--- config.mk ---
export PLATFORM = ihp-sg13g2
export DESIGN_NAME = pipeline_hazard_ctrl
export DESIGN_NICKNAME = d
export VERILOG_FILES = /design/src/rtl/pipeline_hazard_ctrl.sv
export SDC_FILE = /design/constraint.sdc
export NUM_CORES = 1
export LEC_CHECK = 0
export BUFFER_PORTS_ARGS = -buffer_cell sg13g2_buf_4
export CORE_UTILIZATION = 40
export DETAILED_ROUTE_END_ITERATION = 12
export PLACE_DENSITY = 0.72
export SYNTH_ARGS = -nofsm -noshare
export SYNTH_HDL_FRONTEND = slang
export SYNTH_SLANG_ARGS = --single-unit
--- constraint.sdc ---
create_clock -name clk -period 3.4 [get_ports clk]
set_input_delay 0.51 -clock clk [delete_from_list [all_inputs] [get_ports clk]]
set_output_delay 0.51 -clock clk [all_outputs]
set_load 0.05 [all_outputs]
--- src/rtl/pipeline_hazard_ctrl.sv ---
// Hazard controller for the 5-stage MIPS pipeline: load-use, branch redirect and
// HI/LO hazards, plus the MULT/DIV sequencing FSM and a stall performance counter.
module pipeline_hazard_ctrl #(
    parameter int MULT_CYCLES = 4,
    parameter int DIV_CYCLES  = 32,
    parameter int CNT_W       = 16
) (
    input  logic             clk,
    input  logic             rstN,
    input  logic [4:0]       idRs,
    input  logic [4:0]       idRt,
    input  logic             idUsesRs,
    input  logic             idUsesRt,
    input  logic             idReadsLoHi,
    input  logic             idIsMulDiv,
    input  logic             exMemRead,
    input  logic [4:0]       exWriteReg,
    input  logic             exMulDivStart,
    input  logic             exIsDiv,
    input  logic             exBranchTaken,
    output logic             stallIF,
    output logic             stallID,
    output logic             flushID,
    output logic             flushEX,
    output logic             mdBusy,
    output logic             mdDone,
    output logic [CNT_W-1:0] stallCount
);

    typedef enum logic [1:0] {
        IDLE,
        BUSY,
        DONE
    } mdState_t;

    localparam logic [7:0] MULT_LOAD = 8'(MULT_CYCLES - 1);
    localparam logic [7:0] DIV_LOAD  = 8'(DIV_CYCLES - 1);

    mdState_t   state;
    mdState_t   nextState;
    logic [7:0] cnt;
    logic [7:0] nextCnt;
    logic       loadUse;
    logic       mdHaz;

    assign loadUse = exMemRead && (exWriteReg != 5'd0) &&
                     ((idUsesRs && (idRs == exWriteReg)) ||
                      (idUsesRt && (idRt == exWriteReg)));

    // A start arriving in EX also blocks HI/LO users, since the unit is about to go busy.
    assign mdHaz = (idReadsLoHi || idIsMulDiv) &&
                   ((state == BUSY) || exMulDivStart);

    always_comb begin
        stallIF = 1'b0;
        stallID = 1'b0;
        flushID = 1'b0;
        flushEX = 1'b0;
        if (rstN) begin
            if (exBranchTaken) begin
                flushID = 1'b1;
                flushEX = 1'b1;
            end else if (loadUse || mdHaz) begin
                stallIF = 1'b1;
                stallID = 1'b1;
                flushEX = 1'b1;
            end
        end
    end

    assign mdBusy = rstN && (state == BUSY);
    assign mdDone = rstN && (state == DONE);

    always_comb begin
        nextState = state;
        nextCnt   = cnt;
        case (state)
            IDLE, DONE: begin
                if (exMulDivStart) begin
                    nextState = BUSY;
                    nextCnt   = exIsDiv ? DIV_LOAD : MULT_LOAD;
                end else begin
                    nextState = IDLE;
                end
            end
            BUSY: begin
                if (cnt == 8'd0) begin
                    nextState = DONE;
                end else begin
                    nextCnt = cnt - 8'd1;
                end
            end
            default: begin
                nextState = IDLE;
                nextCnt   = 8'd0;
            end
        endcase
    end

    // State advances on the falling edge, together with the pipeline stage registers.
    always_ff @(negedge clk or negedge rstN) begin
        if (!rstN) begin
            state      <= IDLE;
            cnt        <= 8'd0;
            stallCount <= '0;
        end else begin
            state <= nextState;
            cnt   <= nextCnt;
            if (stallIF && (stallCount != {CNT_W{1'b1}})) begin
                stallCount <= stallCount + CNT_W'(1);
            end
        end
    end

endmodule
==> results of run 1 <==
[logic make-up (layout without fill, tap and decap cells)]
| kind of cell | count (synthesis) | count (layout) | share of synthesized area |
|---|---|---|---|
| AND/OR/NAND/NOR | 64 | 64 | 0.240 |
| buffers and inverters | 9 | 96 | 0.0262 |
| flip-flops | 26 | 26 | 0.485 |
| XOR/XNOR | 22 | 22 | 0.122 |
| AO/OA/AOI/OAI | 32 | 32 | 0.120 |
| multiplexers | 1 | 1 | 0.00691 |
[area by class of cell]
type	instances	area (um^2)
clock buffer	5	72.6
clock inverter	28	152
timing repair buffer	58	757
sequential	26	1270
fill	374	2830
multi-input combinational	119	1290
inverter	5	27.2
[critical path: stages (launching register included)]
cell and delay [ns]:
dfrbpq_1 0.17, nor2b_2 0.08, o21ai_1 0.15, buf_1 0.14, o21ai_1 0.08, o21ai_1 0.09
inv_1 0.05, buf_4 0.10
[power groups by stage]
stage	Clock, mW	Combinational, mW	Sequential [mW]
floorplan	0.0338	0.143	0.585
global placement	0.0338	0.285	0.548
detailed placement	0.0338	0.291	0.549
CTS	0.189	0.292	0.546
global route	0.221	0.317	0.552
finish	0.187	0.292	0.547
[path summary, 6_finish.rpt]
check,to,cells past startpoint,slack [ns]
worst max-delay path,flushEX,7,0.12
worst min-delay path,stallCount[8],1,0.29
worst max register to register,cnt[3],6,1.98
worst min register to register,stallCount[8],1,0.29
max in group asynchronous,stallCount[13],3,0.69
min in group asynchronous,stallCount[2],1,2.21
[stage by stage]
step / cell area, um^2 / hold slack, ns / utilization / worst slack (ns)
6_report: 3570 / 0.294 / 0.558 / 0.125
5_1_grt: 3570 / 0.308 / 0.558 / 0.0392
4_1_cts: 3570 / 0.291 / 0.558 / 0.118
3_5_place_dp: 3350 / 0.283 / 0.524 / -0.00341
3_3_place_gp: 3350 / 0.276 / 0.524 / 0.0499
2_1_floorplan: 2630 / 0.266 / - / 0.0452
[placed cells by master, fill, tap and decap left out, drive strengths merged, types with 4 or more instances in the layout]
cell | netlist | layout
xnor2 | 11 | 11
dfrbpq | 26 | 26
buf | 3 | 63
nand2 | 12 | 12
o21ai | 16 | 16
a21oi | 9 | 9
and3 | 5 | 5
xor2 | 11 | 11
nand3 | 8 | 8
nor2 | 4 | 4
a22oi | 4 | 4
or2 | 4 | 4
and2 | 9 | 9
nor2b | 5 | 5
inv | 6 | 33
[flip-flops by register name (all words and copies together), names as in the netlist]
register    cells
stallCount     16
cnt             8
state           2
[cell usage after synthesis, drive strengths merged]
cell type / count
or4: 1
and2: 9
a22oi: 4
a21oi: 9
and4: 3
or2: 4
and3: 5
xnor2: 11
nor4: 3
nor2: 4
nand4: 3
inv: 6
nand2: 12
buf: 3
xor2: 11
o21ai: 16
nand2b: 3
mux2: 1
nand3: 8
nor2b: 5
nor3: 3
a21o: 2
dfrbpq: 26
or3: 1
a221oi: 1
[metal layers]
metal / vias to the layer above / GRT usage
Metal2: 599 / 0.163
Metal4: 0 / 0
Metal1: 732 / -
Metal3: 11 / 0.0804
Metal5: - / 0
==> run_results.csv, run 1 <==
group,metric,value,unit
run_status,status,"completed",
worst_setup_path,crit_start,"state[0]",
global_route,grt.overflow.total,0,
floorplan,start_util,0.410,
synthesis,syn_inst,154,
placed_design,routabilityCongestion,0.504,
timing,slew-limit-headroom,0.796,
timing,fanout_violations,0,
power_and_ir_drop,power.total,1.03,mW
cts,h-tree-depth,2,
timing,final.setup.tns,0,ns
floorplan,dieWidth,116,um
synthesis,synth_largest_area_cell,"dfrbpq_1",
floorplan,placementRows,21,
synthesis,synth_nets,179,
routing,wl_per_cell,23.2,um
cts,cts.clk_slew.worst_paths,0.03,ns
layout,final_nets,266,
routing,drc,0,
power_and_ir_drop,comb_power_share,0.285,
floorplan,die_height,116,um
cts,cts_setup_buffers,0,
routing,via_count,1342,
placed_design,dp_hpwl,4390,um
cts,cts_made_buffers,5,
worst_setup_path,crit_required,2.89,ns
synthesis,ys_ff_latch,26,
power_and_ir_drop,power_leakage,196,nW
routing,wl_metal4,34,um
placed_design,dp_cells,209,
routing,dr_wl_metal3,2110,um
floorplan,die_area,0.0135,mm^2
floorplan,nWellTaps,0,
timing,tightest_slew,0.512,ns
synthesis,synth.yosys.seq_area_share,0.485,
timing,finalMaxSlewViolations,0,
power_and_ir_drop,clkPwrFrac,0.182,
min_path,hold_start,"stallCount[8]",
worst_setup_path,critPathCaptureType,"output pin",
power_and_ir_drop,switchingPower,0.322,mW
synthesis,synth_area_leaders,"dfrbpq_1 48%, xnor2_1 6.1%, xor2_1 6.1%",
routing,vias_per_cell,5.57,
power_and_ir_drop,pwr-share-seq,0.533,
synthesis,avgSynthCellArea,17.1,um^2
routing,drtIter0Drc,85,
synthesis,synth.cell_area,0.00263,mm^2
layout,fin_cells,241,
routing,antenna_left,0,
global_route,grt_pass1_wl,8810,um
worst_setup_path,worstReg2RegStart,"cnt[1]",
power_and_ir_drop,switching_share,0.314,
cts,clock_path_buffers,2,
floorplan,core,0.00640,mm^2
floorplan,ioPinCount,47,
worst_setup_path,worst_ep_arrival_time,2.77,ns
routing,dr.max_layer_used,"Metal4",
synthesis,ys_warn_count,1,
worst_setup_path,worst_setup_path_start_kind,"flop",
layout,antennaDiodeCount,0,
worst_setup_path,worstPathMaxFanout,3,
timing,grt_setup_unrepaired,"false",
synthesis,synth.distinct_cells,29,
cts,cts.hold.buffers_added,0,
power_and_ir_drop,internal-power,0.703,mW
power_and_ir_drop,p_per_area,287,mW/mm^2
layout,drive_gt1_frac,0.237,
cts,cts_tree,"done",
cts,clock-sinks,26,
global_route,grt_max_degree,9,
min_path,holdCritPathClass,"flop to flop",
global_route,grt_usage,0.0581,
synthesis,netlist.area_leader.share,0.485,
timing,skew,0.00907,ns
cts,clk_latency,0.20,ns
routing,drt-total-wl,5580,um
routing,metal2Wirelength,3440,um
power_and_ir_drop,vdd_ir_drop_max,0.00298,V
cts,cts_root_buffer,"buf_4",
global_route,grt_antenna_before_repair,0,
worst_setup_path,crit_type,"flop to output pin",
timing,setup_viol,0,
timing,hold_violations,0,
routing,drt_pre_antenna_iters,4,
placed_design,port-buffer-count,46,
global_route,grt_pass1_vias,1404,
cts,cts_resized,0,
layout,synthToLayoutAreaGrowth,36.0,%
flow_run,drv_cap,0,
(Power assumes the default switching activity.)
==> run 2, diff against run 1 <==
--- a/config.mk
+++ b/config.mk
@@ -6,9 +6,9 @@
 export NUM_CORES = 1
 export LEC_CHECK = 0
 export BUFFER_PORTS_ARGS = -buffer_cell sg13g2_buf_4
-export CORE_UTILIZATION = 40
+export CORE_UTILIZATION = 39
 export DETAILED_ROUTE_END_ITERATION = 12
-export PLACE_DENSITY = 0.72
+export PLACE_DENSITY = 0.71
 export SYNTH_ARGS = -nofsm -noshare
 export SYNTH_HDL_FRONTEND = slang
 export SYNTH_SLANG_ARGS = --single-unit
==> run_results.csv, run 2 (synthesized netlist as in run 1, its figures left out) <==
group,metric,value,unit
routing,wl_metal4,57,um
power_and_ir_drop,vdd_ir_drop_max,0.00212,V
floorplan,dieWidth,117,um
global_route,grt_pass1_wl,9110,um
routing,drc,0,
power_and_ir_drop,power_leakage,200,nW
routing,drt-total-wl,5470,um
global_route,grt_usage,0.0575,
routing,antenna_left,0,
power_and_ir_drop,switching_share,0.313,
worst_setup_path,rrSetupSlack,2.01,ns
cts,clock_path_buffers,2,
timing,finalMaxSlewViolations,0,
timing,fanout_violations,0,
power_and_ir_drop,p_per_area,287,mW/mm^2
placed_design,routabilityCongestion,0.596,
floorplan,die_height,117,um
cts,cts_root_buffer,"buf_4",
timing,tightest_slew,0.472,ns
power_and_ir_drop,clkPwrFrac,0.183,
flow_run,drv_cap,0,
floorplan,start_util,0.406,
layout,top_regs,"stallCount: 16 flops, cnt: 8 flops, state: 2 flops",
global_route,grt_antenna_before_repair,0,
floorplan,die_area,0.0137,mm^2
timing,skew,0.0103,ns
layout,fillers,387,
layout,layout_common_cells,"51 x buf_4, 33 x inv_1, 25 x dfrbpq_1",
cts,clock-sinks,26,
global_route,grtUsagemetal2,0.145,
worst_setup_path,rr_endpoint,"cnt[3]",
cts,cts_setup_buffers,0,
global_route,busiest_layer,"Metal2",
placed_design,dp_hpwl,4370,um
placed_design,placed_area,0.00335,mm^2
worst_setup_path,worstReg2RegStart,"cnt[1]",
floorplan,core,0.00648,mm^2
min_path,hold_start,"cnt[7]",
power_and_ir_drop,comb_power_share,0.279,
min_path,holdPathEnd,"cnt[7]",
layout,drive_gt1_frac,0.245,
worst_setup_path,r2r_cells,6,
cts,clk_latency,0.20,ns
min_path,whs_path_depth,1,
power_and_ir_drop,pwr-share-seq,0.538,
routing,metal2Wirelength,3010,um
worst_setup_path,crit_type,"flop to output pin",
worst_setup_path,worst_ep_arrival_time,2.77,ns
run_status,status,"completed",
worst_setup_path,crit_required,2.89,ns
worst_setup_path,worst_setup_path_start_kind,"flop",
routing,vias_per_cell,5.49,
worst_setup_path,critPathCaptureType,"output pin",
timing,hold_violations,0,
floorplan,ioPinCount,47,
routing,wl_per_cell,22.7,um
placed_design,port-buffer-count,46,
layout,synthToLayoutAreaGrowth,36.1,%
power_and_ir_drop,switchingPower,0.321,mW
worst_setup_path,worstPathMaxFanout,7,
routing,via_count,1323,
layout,regMostFlops,"stallCount",
cts,cts.clk_slew.worst_paths,0.03,ns
placed_design,pre_cts_slack,-0.0599,ns
routing,drtIter0Drc,68,
cts,cts.hold.buffers_added,0,
timing,setup_ws,0.120,ns
layout,final_common_cell,"buf_4",
global_route,use_metal4,0,
routing,dr_wl_metal3,2410,um
timing,grt_setup_unrepaired,"false",
global_route,grt.overflow.total,0,
timing,final.setup.tns,0,ns
global_route,grt_max_degree,9,
floorplan,placementRows,21,
global_route,use_metal3,0.0915,
layout,largest_reg_flops,16,
layout,final_nets,266,
routing,drt_pre_antenna_iters,4,
cts,cts_made_buffers,5,
min_path,holdCritPathClass,"flop to flop",
power_and_ir_drop,internal-power,0.704,mW
global_route,grt_pass1_vias,1441,
timing,setup_viol,0,
timing,slew-limit-headroom,0.812,
layout,antennaDiodeCount,0,
cts,cts_tree,"done",
layout,design_area,0.00358,mm^2
cts,h-tree-depth,2,
floorplan,nWellTaps,0,
==> run 2: what timing repair did <==
item	CTS	global route
endpoints found under the hold margin	0	0
setup endpoints to repair	0	3
resized for setup	0	2
==> run 2: power by group through the flow <==
stage | Sequential [mW] | Combinational [mW] | Clock, mW
floorplan | 0.585 | 0.143 | 0.0338
global placement | 0.550 | 0.278 | 0.0338
detailed placement | 0.553 | 0.283 | 0.0338
CTS | 0.551 | 0.286 | 0.189
global route | 0.560 | 0.310 | 0.215
finish | 0.551 | 0.286 | 0.187
==> run 2: stage by stage <==
step | utilization | instances | total power [mW] | hold slack [ns]
floorplan | - | 154 | 0.761 | 0.266
global placement | 0.518 | 209 | 0.862 | 0.277
detailed placement | 0.518 | 209 | 0.870 | 0.282
CTS | 0.552 | 241 | 1.03 | 0.291
global route | 0.552 | 241 | 1.09 | 0.315
finish | 0.552 | 241 | 1.02 | 0.287
==> run 2: worst max path at each step <==
stage                   from            end  slack (ns)  cells after the start
6_report            state[0]        stallID        0.12                      5
5_1_grt             state[0]        flushEX      0.0005                      7
4_1_cts             state[0]        stallID        0.06                      5
3_5_place_dp   exWriteReg[1]  stallCount[2]       -0.06                      9
3_3_place_gp   exWriteReg[1]  stallCount[2]       -0.02                      9
2_1_floorplan       state[0]        stallIF        0.05                      5
==> run 2: worst max-delay path: stages (launching register included) <==
cell      delay [ns]
dfrbpq_2        0.22
nor2b_2         0.13
o21ai_1         0.08
a21o_1          0.14
a21oi_2         0.13
buf_4           0.17
==> run 2: layout make-up <==
class / instances / area (um^2) / share of cell area
Multi-Input combinational cell: 119 / 1290 / 0.361
Inverter: 5 / 27.2 / 0.00761
Timing Repair Buffer: 58 / 758 / 0.212
Clock buffer: 5 / 72.6 / 0.0203
Clock inverter: 28 / 152 / 0.0426
Sequential cell: 26 / 1280 / 0.357
==> run 2: per-layer routing <==
metal / share of wire / vias up
Metal2: 0.55 / 582
Metal4: 0.010 / 0
Metal5: 0 / -
Metal1: - / 729
Metal3: 0.44 / 12
==> run 3, diff against run 2 <==
==> constraint.sdc (replaced) <==
create_clock -name clk -period 3.4 [get_ports clk]
set_input_delay 0.17 -clock clk [delete_from_list [all_inputs] [get_ports clk]]
set_output_delay 0.17 -clock clk [all_outputs]
set_load 0.05 [all_outputs]
==> run_results.csv, run 3 (synthesized netlist as in run 1, its figures left out) <==
group,metric,value,unit
min_path,hold_start,"cnt[7]",
cts,clk_latency,0.20,ns
worst_setup_path,rr_endpoint,"stallCount[6]",
floorplan,dieWidth,117,um
routing,drc,0,
power_and_ir_drop,power.total,1.02,mW
cts,h-tree-depth,2,
worst_setup_path,crit_type,"flop to output pin",
cts,cts_tree,"done",
global_route,grt_antenna_before_repair,0,
timing,fanout_violations,0,
global_route,grt_pass1_wl,8650,um
worst_setup_path,r2r_cells,7,
global_route,grt.overflow.total,0,
global_route,grt_usage,0.0557,
layout,regMostFlops,"stallCount",
layout,fin_util,0.545,
cts,cts_resized,0,
floorplan,start_util,0.406,
timing,hold_violations,0,
floorplan,die_area,0.0137,mm^2
worst_setup_path,worst_setup_path_start_kind,"flop",
worst_setup_path,rrSetupSlack,1.85,ns
floorplan,placementRows,21,
routing,via_count,1343,
layout,synthToLayoutAreaGrowth,34.4,%
cts,cts_root_buffer,"buf_4",
floorplan,ioPinCount,47,
worst_setup_path,worstPathMaxFanout,7,
timing,slew-limit-headroom,0.772,
min_path,whs_path_depth,1,
timing,final.setup.tns,0,ns
power_and_ir_drop,power_leakage,206,nW
global_route,grt_pass1_vias,1385,
worst_setup_path,critPathCaptureType,"output pin",
routing,drt-total-wl,5370,um
timing,skew,0.00846,ns
floorplan,core,0.00648,mm^2
cts,clock_path_buffers,2,
floorplan,nWellTaps,0,
placed_design,port-buffer-count,46,
routing,drt_pre_antenna_iters,4,
routing,vias_per_cell,5.69,
layout,drive_gt1_frac,0.237,
cts,cts_setup_buffers,0,
floorplan,die_height,117,um
placed_design,dp_hpwl,4300,um
power_and_ir_drop,vdd_ir_drop_max,0.00226,V
layout,top_regs,"stallCount: 16 flops, cnt: 8 flops, state: 2 flops",
layout,final_nets,261,
worst_setup_path,crit_required,3.23,ns
flow_run,drv_cap,0,
min_path,holdCritPathClass,"flop to flop",
timing,grt_setup_unrepaired,"false",
cts,cts.clk_slew.worst_paths,0.03,ns
layout,largest_reg_flops,16,
run_status,status,"completed",
layout,antennaDiodeCount,0,
placed_design,routabilityCongestion,0.501,
routing,wl_per_cell,22.7,um
layout,final_common_cell,"buf_4",
timing,tightest_slew,0.573,ns
cts,clock-sinks,26,
routing,antenna_left,0,
layout,layout_common_cells,"51 x buf_4, 33 x inv_1, 26 x dfrbpq_1",
global_route,grt_max_degree,9,
cts,cts.hold.buffers_added,0,
min_path,holdPathEnd,"cnt[7]",
routing,drtIter0Drc,76,
power_and_ir_drop,p_per_area,288,mW/mm^2
cts,cts_made_buffers,5,
worst_setup_path,worstReg2RegStart,"state[0]",
timing,setup_viol,0,
timing,worst_hold_slack,0.287,ns
timing,finalMaxSlewViolations,0,
worst_setup_path,worst_ep_arrival_time,3.06,ns
## run 3: final cells by class
cell class | count | area, um^2
clock buffer | 5 | 72.6
clock inverter | 28 | 152
fill | 371 | 2950
inverter | 5 | 27.2
multi-input combinational | 119 | 1280
sequential | 26 | 1270
timing repair buffer | 53 | 720
## run 3: how the worst max path moves through the flow
| stage | start | to | slack (ns) | depth (start not counted) |
|---|---|---|---|---|
| 2_1_floorplan | state[0] | stallIF | 0.20 | 5 |
| 5_1_grt | state[0] | stallID | 0.04 | 5 |
| 4_1_cts | state[0] | stallID | 0.17 | 5 |
| 3_3_place_gp | exWriteReg[1] | stallCount[6] | 0.24 | 8 |
| 6_report | state[0] | stallID | 0.17 | 5 |
| 3_5_place_dp | exWriteReg[4] | stallCount[6] | 0.21 | 8 |
## run 3: critical path: stages (launching register included)
cell	delay, ns
dfrbpq_1	0.24
nor2b_2	0.23
o21ai_1	0.16
a21o_1	0.15
a21oi_1	0.19
buf_4	0.20
## run 3: power by group
part           internal, mW  switching, mW
registers             0.504         0.0446
logic                 0.114          0.165
clock network        0.0801          0.108
## run 3: metal layers
metal	vias up	wire length, um	GRT usage
Metal1	723	-	-
Metal2	600	3100	0.150
Metal3	20	2220	0.0816
Metal4	0	45	0
Metal5	-	0	0
## run 3: through the flow
stage	std cells	worst slack [ns]	instance area (um^2)
after floorplan	154	0.199	2630
after global routing	236	0.0417	3530
after CTS	236	0.169	3530
final	236	0.168	3530
after detailed placement	204	0.211	3310
after global placement	204	0.241	3310
